--- src/rtl/srio_db_initiator.sv ---
// srio_db_initiator: RapidIO initiator request block.
// After link-up it performs a doorbell self-check against the far endpoint.
// Once that check passes, it forwards one user payload stream per request as
// a single HELLO-format NWRITE packet on the ireq AXI4-Stream.
module srio_db_initiator #(
    parameter logic [15:0] DB_INFO_CHECK = 16'h0001,
    parameter int unsigned MAX_BYTES     = 256
) (
    input  logic        log_clk,
    input  logic        log_rst,
    input  logic [15:0] src_id,
    input  logic [15:0] des_id,
    input  logic        self_check_in,
    input  logic        nwr_req_in,
    input  logic        link_initialized,
    output logic        rapidIO_ready_o,
    output logic        nwr_ready_o,
    output logic        nwr_busy_o,
    output logic        go,
    input  logic [33:0] user_addr,
    input  logic [3:0]  user_ftype,
    input  logic [3:0]  user_ttype,
    input  logic [63:0] user_tdata_in,
    input  logic        user_tvalid_in,
    input  logic [7:0]  user_tkeep_in,
    input  logic        user_tlast_in,
    input  logic [11:0] user_tsize_in,
    output logic        user_tready_o,
    output logic        ireq_tvalid_o,
    input  logic        ireq_tready_in,
    output logic        ireq_tlast_o,
    output logic [63:0] ireq_tdata_o,
    output logic [7:0]  ireq_tkeep_o,
    output logic [31:0] ireq_tuser_o,
    input  logic        iresp_tvalid_in,
    output logic        iresp_tready_o,
    input  logic        iresp_tlast_in,
    input  logic [63:0] iresp_tdata_in,
    input  logic [7:0]  iresp_tkeep_in,
    input  logic [31:0] iresp_tuser_in
);

    localparam int unsigned TID_W   = 8;
    localparam int unsigned SIZE_W  = 8;
    localparam int unsigned TSIZE_W = 12;

    localparam logic [3:0] FTYPE_NWRITE   = 4'h5;
    localparam logic [3:0] TTYPE_NWRITE   = 4'h4;
    localparam logic [3:0] FTYPE_DOORBELL = 4'hA;
    localparam logic [3:0] TTYPE_DOORBELL = 4'h0;
    localparam logic [3:0] FTYPE_RESP     = 4'hD;
    localparam logic [3:0] TTYPE_RESP     = 4'h0;
    localparam logic [3:0] STATUS_DONE    = 4'h0;
    localparam logic [1:0] PRIO           = 2'b01;
    localparam logic       CRF            = 1'b0;

    typedef enum logic [2:0] {
        S_IDLE     = 3'd0,
        S_DB_SEND  = 3'd1,
        S_DB_WAIT  = 3'd2,
        S_READY    = 3'd3,
        S_NWR_HDR  = 3'd4,
        S_NWR_DATA = 3'd5
    } state_t;

    state_t             r_state;
    logic [TID_W-1:0]   r_tid;
    logic [TID_W-1:0]   r_db_tid;
    logic               r_rapidio_ready;
    logic               r_iresp_tready;
    logic               r_nwr_ready;
    logic               r_nwr_busy;
    logic               r_go;
    logic               r_ireq_tvalid;
    logic               r_ireq_tlast;
    logic [63:0]        r_ireq_tdata;
    logic [7:0]         r_ireq_tkeep;
    logic [31:0]        r_ireq_tuser;

    logic [63:0]        w_db_hdr;
    logic [63:0]        w_nwr_hdr;
    logic [SIZE_W-1:0]  w_nwr_size;
    logic               w_size_ok;
    logic               w_resp_match;
    logic               w_resp_done;
    logic               w_data_phase;
    logic               w_last_accept;
    logic               w_unused;

    // Header beats built from the current TID; loaded into the ireq registers on entry.
    assign w_db_hdr   = {r_tid, FTYPE_DOORBELL, TTYPE_DOORBELL, 1'b0, PRIO, CRF,
                         8'h00, 4'h0, DB_INFO_CHECK, 16'h0000};
    assign w_nwr_size = SIZE_W'(user_tsize_in - TSIZE_W'(1));
    assign w_nwr_hdr  = {r_tid, FTYPE_NWRITE, TTYPE_NWRITE, 1'b0, PRIO, CRF,
                         w_nwr_size, 2'b00, user_addr};

    // Payload length must be 1..MAX_BYTES for the request to be taken.
    assign w_size_ok = (user_tsize_in != '0) && (32'(user_tsize_in) <= MAX_BYTES);

    // A response beat counts only if it is a response type carrying our doorbell TID.
    assign w_resp_match = iresp_tvalid_in && r_iresp_tready
                       && (iresp_tdata_in[55:52] == FTYPE_RESP)
                       && (iresp_tdata_in[51:48] == TTYPE_RESP)
                       && (iresp_tdata_in[63:56] == r_db_tid);
    assign w_resp_done  = (iresp_tdata_in[43:40] == STATUS_DONE);

    assign w_data_phase  = (r_state == S_NWR_DATA);
    assign w_last_accept = user_tvalid_in && ireq_tready_in && user_tlast_in;

    // Fields and sideband we deliberately do not interpret.
    assign w_unused = ^{user_ftype, user_ttype, iresp_tlast_in, iresp_tkeep_in,
                        iresp_tuser_in, iresp_tdata_in[47:44], iresp_tdata_in[39:0]};

    // Control FSM with registered status flags and ireq header registers.
    always_ff @(posedge log_clk) begin
        if (log_rst) begin
            r_state         <= S_IDLE;
            r_tid           <= '0;
            r_db_tid        <= '0;
            r_rapidio_ready <= 1'b0;
            r_iresp_tready  <= 1'b0;
            r_nwr_ready     <= 1'b0;
            r_nwr_busy      <= 1'b0;
            r_go            <= 1'b0;
            r_ireq_tvalid   <= 1'b0;
            r_ireq_tlast    <= 1'b0;
            r_ireq_tdata    <= '0;
            r_ireq_tkeep    <= '0;
            r_ireq_tuser    <= '0;
        end else begin
            r_rapidio_ready <= link_initialized;
            r_iresp_tready  <= 1'b1;
            r_go            <= 1'b0;
            case (r_state)
                S_IDLE: begin
                    if (self_check_in && r_rapidio_ready) begin
                        r_state       <= S_DB_SEND;
                        r_db_tid      <= r_tid;
                        r_ireq_tvalid <= 1'b1;
                        r_ireq_tlast  <= 1'b1;
                        r_ireq_tdata  <= w_db_hdr;
                        r_ireq_tkeep  <= 8'hFF;
                        r_ireq_tuser  <= {src_id, des_id};
                    end
                end
                S_DB_SEND: begin
                    if (ireq_tready_in) begin
                        r_state       <= S_DB_WAIT;
                        r_ireq_tvalid <= 1'b0;
                        r_ireq_tlast  <= 1'b0;
                        r_tid         <= r_tid + TID_W'(1);
                    end
                end
                S_DB_WAIT: begin
                    if (w_resp_match) begin
                        if (w_resp_done) begin
                            r_state     <= S_READY;
                            r_nwr_ready <= 1'b1;
                        end else begin
                            r_state     <= S_IDLE;
                        end
                    end
                end
                S_READY: begin
                    if (nwr_req_in && w_size_ok) begin
                        r_state       <= S_NWR_HDR;
                        r_nwr_ready   <= 1'b0;
                        r_nwr_busy    <= 1'b1;
                        r_ireq_tvalid <= 1'b1;
                        r_ireq_tlast  <= 1'b0;
                        r_ireq_tdata  <= w_nwr_hdr;
                        r_ireq_tkeep  <= 8'hFF;
                        r_ireq_tuser  <= {src_id, des_id};
                    end
                end
                S_NWR_HDR: begin
                    if (ireq_tready_in) begin
                        r_state       <= S_NWR_DATA;
                        r_ireq_tvalid <= 1'b0;
                        r_go          <= 1'b1;
                        r_tid         <= r_tid + TID_W'(1);
                    end
                end
                S_NWR_DATA: begin
                    if (w_last_accept) begin
                        r_state     <= S_READY;
                        r_nwr_busy  <= 1'b0;
                        r_nwr_ready <= 1'b1;
                    end
                end
                default: begin
                    r_state <= S_IDLE;
                end
            endcase
        end
    end

    // During the data phase the user stream is passed straight through to ireq.
    assign ireq_tvalid_o = w_data_phase ? user_tvalid_in : r_ireq_tvalid;
    assign ireq_tlast_o  = w_data_phase ? user_tlast_in  : r_ireq_tlast;
    assign ireq_tdata_o  = w_data_phase ? user_tdata_in  : r_ireq_tdata;
    assign ireq_tkeep_o  = w_data_phase ? user_tkeep_in  : r_ireq_tkeep;
    assign ireq_tuser_o  = r_ireq_tuser;
    assign user_tready_o = w_data_phase & ireq_tready_in;

    assign rapidIO_ready_o = r_rapidio_ready;
    assign iresp_tready_o  = r_iresp_tready;
    assign nwr_ready_o     = r_nwr_ready;
    assign nwr_busy_o      = r_nwr_busy;
    assign go              = r_go;

endmodule

--- config.mk ---
export PLATFORM = asap7
export DESIGN_NAME = srio_db_initiator
export DESIGN_NICKNAME = d
export VERILOG_FILES = /design/src/rtl/srio_db_initiator.sv
export SDC_FILE = /design/constraint.sdc
export NUM_CORES = 1
export LEC_CHECK = 0
export ABC_AREA = 1
export BUFFER_PORTS_ARGS = -buffer_cell BUFx4_ASAP7_75t_R
export CORE_UTILIZATION = 30
export CORNER = TC
export CTS_CLUSTER_SIZE = 28
export DETAILED_ROUTE_END_ITERATION = 10
export SLEW_MARGIN = 20
export SYNTH_ARGS = -nofsm -noshare
export SYNTH_HDL_FRONTEND = slang
export SYNTH_SLANG_ARGS = --single-unit
--- constraint.sdc ---
# times in ps, capacitances in fF
create_clock -name log_clk -period 335 [get_ports log_clk]
set_input_delay 67 -clock log_clk [delete_from_list [all_inputs] [get_ports log_clk]]
set_output_delay 67 -clock log_clk [all_outputs]
set_load 0.5 [all_outputs]
==> flow_summary.toml, run 1 <==
[detailed_routing]
drc_errors = 0
wirelength_mm = 2.521
ant_nets = 0
wire_per_inst_microns = 2.111
num_vias = 7555
via_per_inst = 6.327
drt-initial-drc-count = 116
first_pass_iters = 4

[yosys]
synthTopCellsByArea = "DFFHQNx1, AO21x1, NOR2x1, AOI21x1, NAND2x1"
yosysMostFrequentCell = "AO21x1"
netlist_area_sq_um = 92.83
synthArstFlopShare_pct = 0
ys.flop_type = "DFFHQNx1"
yosysUniqueCellTypes = 32
syn-instance-count = 757
netlist_top_cells_count = "AO21x1, DFFHQNx1, NOR2x1"
yosys.area.top_type_share_pct = 34.87
synth_seq_area_share_pct = 34.87
avgSynthCellArea_sq_um = 0.1226
synth_top_area_cell = "DFFHQNx1"
synth_nets = 1029
synth-seq-cells = 111
ys_warn_count = 1

[global_route]
grt_pass1_vias = 7148
grt_max_degree = 60
track_usage_pct = 7.644
grt_overflow = 0
grt_pass1_wl_mm = 3.762

[run_status]
status = "finished, violations left"
violations = "negative setup slack"

[critical_path]
cp.depth = 8
critPathSlowestCell = "DFFHQNx1"
crit_path_end_kind = "primary output"
critPathBufInv = 4
path_max_fanout = 8
crit_required_ps = 268
path_delay_family = "buffers and inverters"
reg2reg_depth = 12
arrival_ps = 305
path_class = "reg2out"
path_cells = "INVx2 -> NAND2x2 -> NOR2x2 -> BUFx12f -> BUFx12f -> NOR2x1 -> AO21x1 -> BUFx4"
cp-start-kind = "flip-flop"
cpMostUsedCell = "BUFx12f"
critPathMaxStageDelay_ps = 63

[clock_network]
cts_tree = "built"
postCtsHoldBufs = 0
clkSlewWorstSetupHoldPaths_ps = 38
numCtsBuffers = 9
cts_sinks = 111
clkLatencyLatePin_ps = 70
cts_htree_levels = 3
root_buffer = "BUFx4"
clk_path_buf_depth = 2

[timing]
hold_viol_final = 0
slew_headroom_pct = 54.47
drv_slew = 0
finalSetupViolCount = 75
rsz0062_at_grt = "yes"
fmax_mhz = 2687
skew_ps = 5.893
period_needed_ps = 372.2
timing.final.crit_share_pct = 111.1
tightest_slew_ps = 145.7
whs_ps = 18.53
setup_ws_ps = -37.18

[placement]
preCtsSetupSlack_ps = -3.821
gp_congestion = 0.5704
hpwl_mm = 1.798
dpl_cell_area_sq_um = 124.4
numPortBuffers = 290

[run]
drv_cap = 0

[floorplan]
start_util_pct = 30.61
die_x_microns = 19.59
io_pins = 384
die_area_sq_um = 383.8
rows = 64
die_h_microns = 19.59
coreArea_sq_um = 303.3

[final_layout]
drive_gt1_share_pct = 46.15
antennaDiodeCount = 0
finish.instance_area_sq_um = 135.4
area_growth_pct = 45.85
final_nets = 1333
post-route-util_pct = 44.64

[power]
power_density_mw_per_mm2 = 12750
vdd_drop_max_v = 0.003736
power.leakage_uw = 0.1523

[min_path]
worstHoldPathType = "in2reg"
min_path_cells = 3
cell type report:
type	count	area, sq um
Clock inverter	5	0.9623
Clock buffer	11	1.473
Multi-Input combinational cell	529	55.07
Tap cell	128	3.732
Timing Repair Buffer	342	38.62
Inverter	68	3.135
Fill cell	1539	167.9
Sequential cell	111	32.40
kinds of logic (layout without fill, tap and decap cells):
kind of cell	count (synthesis)	after routing	share of synthesized area, %
DFF	111	111	34.87
buffers and inverters	117	426	8.513
and+or+nand+nor	275	275	27.44
xor gates and xnor gates	15	15	2.591
AOI/OAI and AO/OA	239	239	26.59
layout by cell type (no fill, tap or decap), types with 2 or more instances in the layout:
master    count
BUFx6f       22
DFFHQNx2      2
XOR2x2       13
NOR2x1       78
OR4x1         2
XNOR2x2       2
AOI211x1      3
OR3x1         4
BUFx4f       48
NAND2x1      73
BUFx3        17
AND3x1        8
OA21x2        3
NAND3x1       7
NAND2x2       4
INVx4         3
OAI21x1      44
AND2x4       14
BUFx12f      12
AND2x2       46
DFFHQNx1    109
AO21x1      115
AOI21x1      64
BUFx4       250
INVx2         2
OA211x2       9
INVx1        63
NOR3x1        2
NOR2x2       35
stage by stage:
step,TNS (ps),total power (uW),std cells
6_report,-2239,1727,1194
5_1_grt,-3349,1795,1194
4_1_cts,-2262,1690,1180
3_5_place_dp,-26.82,1440,1152
3_3_place_gp,-11.14,1439,1152
2_1_floorplan,0,1209,757
layer usage:
layer  wire length, microns  vias to the layer above  share of wire, %  GRT usage, %
M1                        -                     3046                 -             -
M2                     1012                     3881                40         17.62
M3                     1089                      442                43         13.80
M4                      238                      186               9.4         2.901
M5                      181                        0               7.2         3.325
M6                        0                        0                 0             0
M7                        0                        -                 0             0
sequential cells by signal, summed over array words and instances, names as in the netlist:
register and cells:
iresp_tready_o 1, rapidIO_ready_o 1, go 1, r_state 3, r_tid 8, nwr_ready_o 1, r_ireq_tdata 52, r_ireq_tkeep 1
ireq_tuser_o 32, r_ireq_tlast 1, nwr_busy_o 1, r_ireq_tvalid 1, r_db_tid 8
final timing paths:
path / end / slack [ps] / from
hold reg to reg: r_ireq_tvalid / 59 / r_ireq_tvalid
setup reg to reg: ireq_tuser_o[13] / 8 / r_state[1]
setup / recovery: ireq_tdata_o[22] / -37 / r_state[0]
hold / removal: ireq_tuser_o[29] / 19 / src_id[13]
worst reg2reg max path, stage by stage, from the launching register on:
cell,delay [ps]
DFFHQNx2,73
BUFx3,26
BUFx6f,20
INVx4,10
AND3x4,29
INVx4,10
AOI21x1,20
NOR2x2,20
NAND2x2,29
BUFx6f,27
BUFx16f,19
OAI21x1,16
NOR2x1,15
where the power goes:
part           internal (uW)  leakage [uW]  total, uW  switching [uW]
logic                    488         0.125        886             398
registers                544        0.0247        599            55.2
clock network           94.4       0.00260        241             146
timing repair:
action | in CTS | in global routing
resized for setup | 91 | 65
setup buffers | 4 | 8
gates cloned | 8 | 6
hold endpoints to repair | 0 | 0
setup endpoints to repair | 75 | 133
pin swaps | 0 | 12
Power figures use the tool's default switching activity.
==> run 2, diff against run 1 <==
--- a/config.mk
+++ b/config.mk
@@ -5,12 +5,14 @@
 export SDC_FILE = /design/constraint.sdc
 export NUM_CORES = 1
 export LEC_CHECK = 0
-export ABC_AREA = 1
 export BUFFER_PORTS_ARGS = -buffer_cell BUFx4_ASAP7_75t_R
+export CELL_PAD_IN_SITES_DETAIL_PLACEMENT = 1
+export CELL_PAD_IN_SITES_GLOBAL_PLACEMENT = 1
 export CORE_UTILIZATION = 30
 export CORNER = TC
 export CTS_CLUSTER_SIZE = 28
 export DETAILED_ROUTE_END_ITERATION = 10
+export PLACE_DENSITY_LB_ADDON = 0.1
 export SLEW_MARGIN = 20
 export SYNTH_ARGS = -nofsm -noshare
 export SYNTH_HDL_FRONTEND = slang
==> run 2 against run 1 <==
Against the previous run: the run still ends with negative setup slack unresolved; sequential share of layout area rose by 2.6 points; die area fell by 9.2%; cell count fell by 7.5%; sequential cell count did not move; clock power rose by 4%; non-clock buffer count fell by 2; worst hold slack improved by 0.68 ps; clock skew rose by 0.15 ps; area after synthesis fell by 10%; routed wire length fell by 7.6%; first-iteration DRC count rose by 15%; largest cell class unchanged.
==> flow_summary.toml, run 2 <==
[run_status]
status = "finished, violations left"
violations = "negative setup slack"

[yosys]
synth-seq-cells = 111
synth_seq_area_share_pct = 38.85
synthArstFlopShare_pct = 0
syn-instance-count = 677
netlist_top_cells_count = "DFFHQNx1, INVx1, AND2x2"
netlist_area_sq_um = 83.31
ys_warn_count = 1
ys.flop_type = "DFFHQNx1"
synth_top_area_cell = "DFFHQNx1"
yosys.area.top_type_share_pct = 38.85
synthTopCellsByArea = "DFFHQNx1, AND2x2, AO21x1, OA211x2, INVx1"
yosysUniqueCellTypes = 36
synth_nets = 949
avgSynthCellArea_sq_um = 0.1231
yosysMostFrequentCell = "DFFHQNx1"

[clock_network]
postCtsHoldBufs = 0
cts_htree_levels = 3
clk_path_buf_depth = 2
cts_sinks = 111
root_buffer = "BUFx4"
numCtsBuffers = 9
clkLatencyLatePin_ps = 70
clkSlewWorstSetupHoldPaths_ps = 36
cts_tree = "built"

[power]
power_uw = 1626
power.leakage_uw = 0.1395
vdd_drop_max_v = 0.004173
power_density_mw_per_mm2 = 13300

[detailed_routing]
first_pass_iters = 3
via_per_inst = 6.298
ant_nets = 0
wirelength_mm = 2.329
num_vias = 6959
wire_per_inst_microns = 2.108
route.m3.wl_microns = 991
wl_m2_microns = 912
m4RoutedLength_microns = 196
drt-initial-drc-count = 133
drc_errors = 0

[critical_path]
critPathMaxStageDelay_ps = 71
critPathBufInv = 4
cpMostUsedCell = "BUFx6f"
path_max_fanout = 6
cp-start-kind = "flip-flop"
path_class = "reg2out"
path_cells = "BUFx6f -> OR3x2 -> BUFx6f -> BUFx6f -> AO21x1 -> BUFx4f"
crit_required_ps = 268
crit_path_end_kind = "primary output"
path_delay_family = "buffers and inverters"
arrival_ps = 301
critPathSlowestCell = "DFFHQNx1"

[placement]
numPortBuffers = 290
preCtsSetupSlack_ps = -17.45
gp_congestion = 0.5376
dp.cells = 1078
hpwl_mm = 1.773

[floorplan]
start_util_pct = 30.41
die_x_microns = 18.66
io_pins = 384
rows = 61
die_area_sq_um = 348.3
coreArea_sq_um = 273.9
die_h_microns = 18.66

[final_layout]
post-route-util_pct = 44.62
antennaDiodeCount = 0
drive_gt1_share_pct = 58.70
fillers = 1824
mostFrequentLayoutCells = "BUFx4, DFFHQNx1, INVx1"
layout_commonest_cell = "BUFx4"
area_growth_pct = 46.73
multi_input_area_sq_um = 43.20
largest_reg_flops = 52
seqCellArea_sq_um = 32.38
final_nets = 1250
top_register = "r_ireq_tdata"
instances_no_fill = 1105

[min_path]
worstHoldPathType = "in2reg"

[timing]
setup_ws_ps = -32.89
drv_slew = 0
finalSetupViolCount = 75
timing.final.crit_share_pct = 109.8
tightest_slew_ps = 146.6
rsz0062_at_grt = "yes"
timing.setup.tns_ps = -1535
fmax_mhz = 2718
hold_viol_final = 0
slew_headroom_pct = 54.20
skew_ps = 6.039
period_needed_ps = 367.9

[global_route]
track_usage_pct = 8.120
grt_pass1_vias = 7124
grt_pass1_wl_mm = 3.613
grt_max_degree = 98
grt_overflow = 0

[run]
drv_cap = 0
## run 2: changes by cell type after synthesis, moves of 9 or more
cell     delta
AND2x2     +29
AND3x1      +9
AO21x1     -41
AO32x1     +33
AOI21x1    -60
INVx1      +32
NAND2x1    -50
NOR2x1     -84
OA211x2    +41
OAI21x1    -37
OR2x2      +39
## run 2: final timing paths
| check | cells past startpoint | end | startpoint | slack [ps] |
|---|---|---|---|---|
| setup / recovery | 6 | ireq_tdata_o[24] | r_state[0] | -33 |
| hold / removal | 2 | rapidIO_ready_o | link_initialized | 19 |
| setup reg to reg | 9 | r_tid[7] | r_state[1] | 8 |
| hold reg to reg | 1 | nwr_busy_o | nwr_busy_o | 58 |
## run 2: final cells by class
class	instances	share of cell area, %
Clock inverter	6	0.7872
Timing Repair Buffer	340	29.89
Multi-Input combinational cell	420	35.34
Tap cell	122	2.910
Clock buffer	10	1.109
Sequential cell	111	26.49
Inverter	96	3.471
## run 2: repair_timing
item	4_1_cts	5_1_grt
cloned	3	1
endpoints found under the setup margin	75	83
pin swaps	12	6
gates resized for setup	60	13
setup buffers	6	1
## run 2: cells by family (layout without fill, tap and decap cells)
group | count (synthesis) | count (layout) | synth area share (%)
AND/OR/NAND/NOR | 219 | 220 | 23.68
XOR/XNOR | 17 | 17 | 3.308
AO/OA/AOI/OAI | 183 | 183 | 23.56
buffers and inverters | 147 | 452 | 10.61
flip-flops | 111 | 111 | 38.85
## run 2: report_power, final
| part | switching [uW] | total [uW] | internal [uW] | leakage [uW] |
|---|---|---|---|---|
| clock | 156 | 250 | 93.9 | 0.00287 |
| combinational | 327 | 801 | 474 | 0.112 |
| sequential | 40.8 | 575 | 534 | 0.0247 |
| total | 524 | 1630 | 1100 | 0.139 |
## run 2: worst reg2reg max path: stages (launching register included)
cell      delay [ps]
DFFHQNx2          73
BUFx6f            24
BUFx3             21
BUFx3             23
NAND2x2           12
OR5x1             54
OR4x1             46
OR2x2             30
XNOR2x1           12
AND2x2            21
## run 2: routing by layer
metal	share of wire, %	up-vias	track usage (%)
M4	8.4	192	2.809
M5	9.8	2	4.855
M3	43	366	14.75
M6	0	0	0
M2	39	3541	17.87
M7	0	-	0
M1	-	2858	-
## run 2: stage by stage
step / instance area, sq um / hold slack, ps
final: 122.2 / 19.21
after global routing: 122.2 / 14.36
after CTS: 121.6 / 15.30
after detailed placement: 116.2 / 55.72
after global placement: 116.2 / 55.35
after floorplan: 83.31 / 54.00
==> run 3, diff against run 2 <==
--- a/config.mk
+++ b/config.mk
@@ -5,10 +5,11 @@
 export SDC_FILE = /design/constraint.sdc
 export NUM_CORES = 1
 export LEC_CHECK = 0
+export ABC_AREA = 1
 export BUFFER_PORTS_ARGS = -buffer_cell BUFx4_ASAP7_75t_R
 export CELL_PAD_IN_SITES_DETAIL_PLACEMENT = 1
 export CELL_PAD_IN_SITES_GLOBAL_PLACEMENT = 1
-export CORE_UTILIZATION = 30
+export CORE_UTILIZATION = 35
 export CORNER = TC
 export CTS_CLUSTER_SIZE = 28
 export DETAILED_ROUTE_END_ITERATION = 10
==> run 3 against run 2 <==
Against the previous run: the flow still finishes with violations (negative setup slack); cell count rose by 7.4%; first-iteration DRC count rose by 9.0%; sequential share of layout area fell by 2.6 points; largest power group unchanged; via count rose by 7.4%.
==> flow_summary.toml, run 3 (synthesis results as in run 1) <==
[clock_network]
cts_htree_levels = 3
numCtsBuffers = 9
clkSlewWorstSetupHoldPaths_ps = 34
root_buffer = "BUFx4"
cts_sinks = 111
cts_tree = "built"
postCtsHoldBufs = 0
clkLatencyLatePin_ps = 70
clk_path_buf_depth = 2

[detailed_routing]
m4RoutedLength_microns = 214
wire_per_inst_microns = 2.084
drt-initial-drc-count = 145
wl_m2_microns = 945
route.m3.wl_mm = 1.119
drc_errors = 0
wirelength_mm = 2.474
ant_nets = 0
first_pass_iters = 4
num_vias = 7475
via_per_inst = 6.297

[floorplan]
start_util_pct = 35.25
die_h_microns = 18.29
io_pins = 384
rows = 60
coreArea_sq_um = 263.3
die_x_microns = 18.29
die_area_sq_um = 334.3

[critical_path]
critPathMaxStageDelay_ps = 62
cpMostUsedCell = "BUFx12f"
path_class = "reg2out"
path_max_fanout = 8
cp-start-kind = "flip-flop"
path_cells = "INVx2 -> NAND2x2 -> NOR2x2 -> BUFx12f -> BUFx12f -> NOR2x1 -> AO21x1 -> BUFx4"
crit_path_end_kind = "primary output"
critPathSlowestCell = "DFFHQNx1"
crit_required_ps = 268
arrival_ps = 294

[run_status]
status = "finished, violations left"
violations = "negative setup slack"

[min_path]
worstHoldPathType = "in2reg"

[timing]
tightest_slew_ps = 136.2
drv_slew = 0
period_needed_ps = 361.3
finalSetupViolCount = 75
slew_headroom_pct = 57.44
fmax_mhz = 2768
rsz0062_at_grt = "yes"
hold_viol_final = 0
timing.final.crit_share_pct = 107.9
setup_ws_ps = -26.32
skew_ps = 6.495

[run]
drv_cap = 0

[global_route]
grt_overflow = 0
grt_pass1_wl_mm = 3.862
track_usage_pct = 8.866
grt_max_degree = 60
grt_pass1_vias = 7496

[final_layout]
drive_gt1_share_pct = 48.36
instances_no_fill = 1187
antennaDiodeCount = 0
top_register = "r_ireq_tdata"
mostFrequentLayoutCells = "BUFx4, AO21x1, DFFHQNx1"
finish.instance_area_sq_um = 135.7
layout_commonest_cell = "BUFx4"
largest_reg_flops = 52
area_growth_pct = 46.16
fillers = 1816
final_nets = 1334

[power]
power.leakage_uw = 0.1520
vdd_drop_max_v = 0.004533
power_density_mw_per_mm2 = 12870

[placement]
numPortBuffers = 290
gp_congestion = 0.5521
dp.cells = 1143
dpl_cell_area_sq_um = 124.0
hpwl_mm = 1.803
-- run 3: path summary, 6_finish.rpt --
| check | start | endpoint | slack (ps) | cells after the start |
|---|---|---|---|---|
| worst min register to register | r_ireq_tkeep[6] | r_ireq_tkeep[6] | 60 | 1 |
| worst max register to register | r_state[1] | ireq_tuser_o[27] | 12 | 11 |
| worst max-delay path | r_state[0] | ireq_tdata_o[3] | -26 | 8 |
| worst min-delay path | link_initialized | rapidIO_ready_o | 19 | 2 |
-- run 3: area by class of cell --
| cell class | count | area [sq um] | area share [%] |
|---|---|---|---|
| Multi-Input combinational cell | 529 | 55.89 | 41.19 |
| Timing Repair Buffer | 343 | 38.59 | 28.44 |
| Sequential cell | 111 | 32.40 | 23.88 |
| Tap cell | 120 | 3.499 | 2.579 |
| Inverter | 68 | 3.149 | 2.321 |
| Clock buffer | 12 | 1.545 | 1.139 |
| Clock inverter | 4 | 0.6124 | 0.4513 |
-- run 3: through the flow --
stage	hold slack [ps]	TNS [ps]	util (%)	setup WS [ps]	power, uW
3_3_place_gp	55.36	-98.52	47.10	-13.36	1440
4_1_cts	16.87	-1809	50.33	-28.78	1699
2_1_floorplan	53.48	0	-	12.29	1209
5_1_grt	12.15	-2765	51.53	-41.05	1816
6_report	18.63	-1617	51.53	-26.32	1746
3_5_place_dp	56.05	-100.6	47.10	-13.77	1443
-- run 3: power breakdown --
part / switching (uW) / leakage (uW) / internal [uW] / total [uW]
clock: 140 / 0.00250 / 94.5 / 235
sequential: 59.2 / 0.0247 / 544 / 603
combinational: 409 / 0.125 / 499 / 908
-- run 3: layer usage --
metal	up-vias	part of all wire, %	GRT usage [%]
M1	3048	-	-
M2	3821	38	19.36
M3	418	45	16.40
M4	184	8.6	3.401
M5	2	7.8	4.657
M6	2	0	0
M7	-	0	0
-- run 3: repair_timing --
action / in CTS / in global routing
setup buffers: 5 / 8
cloned: 13 / 2
pin swaps: 2 / 4
gates resized for setup: 117 / 58
endpoints found under the setup margin: 83 / 117
-- run 3: critical path, delay by kind of cell, from the launching register on --
kind / cells / cell delay [ps]
AO/OA/AOI/OAI: 1 / 23
flip-flops: 1 / 62
AND/OR/NAND/NOR: 3 / 44
buffers and inverters: 4 / 92
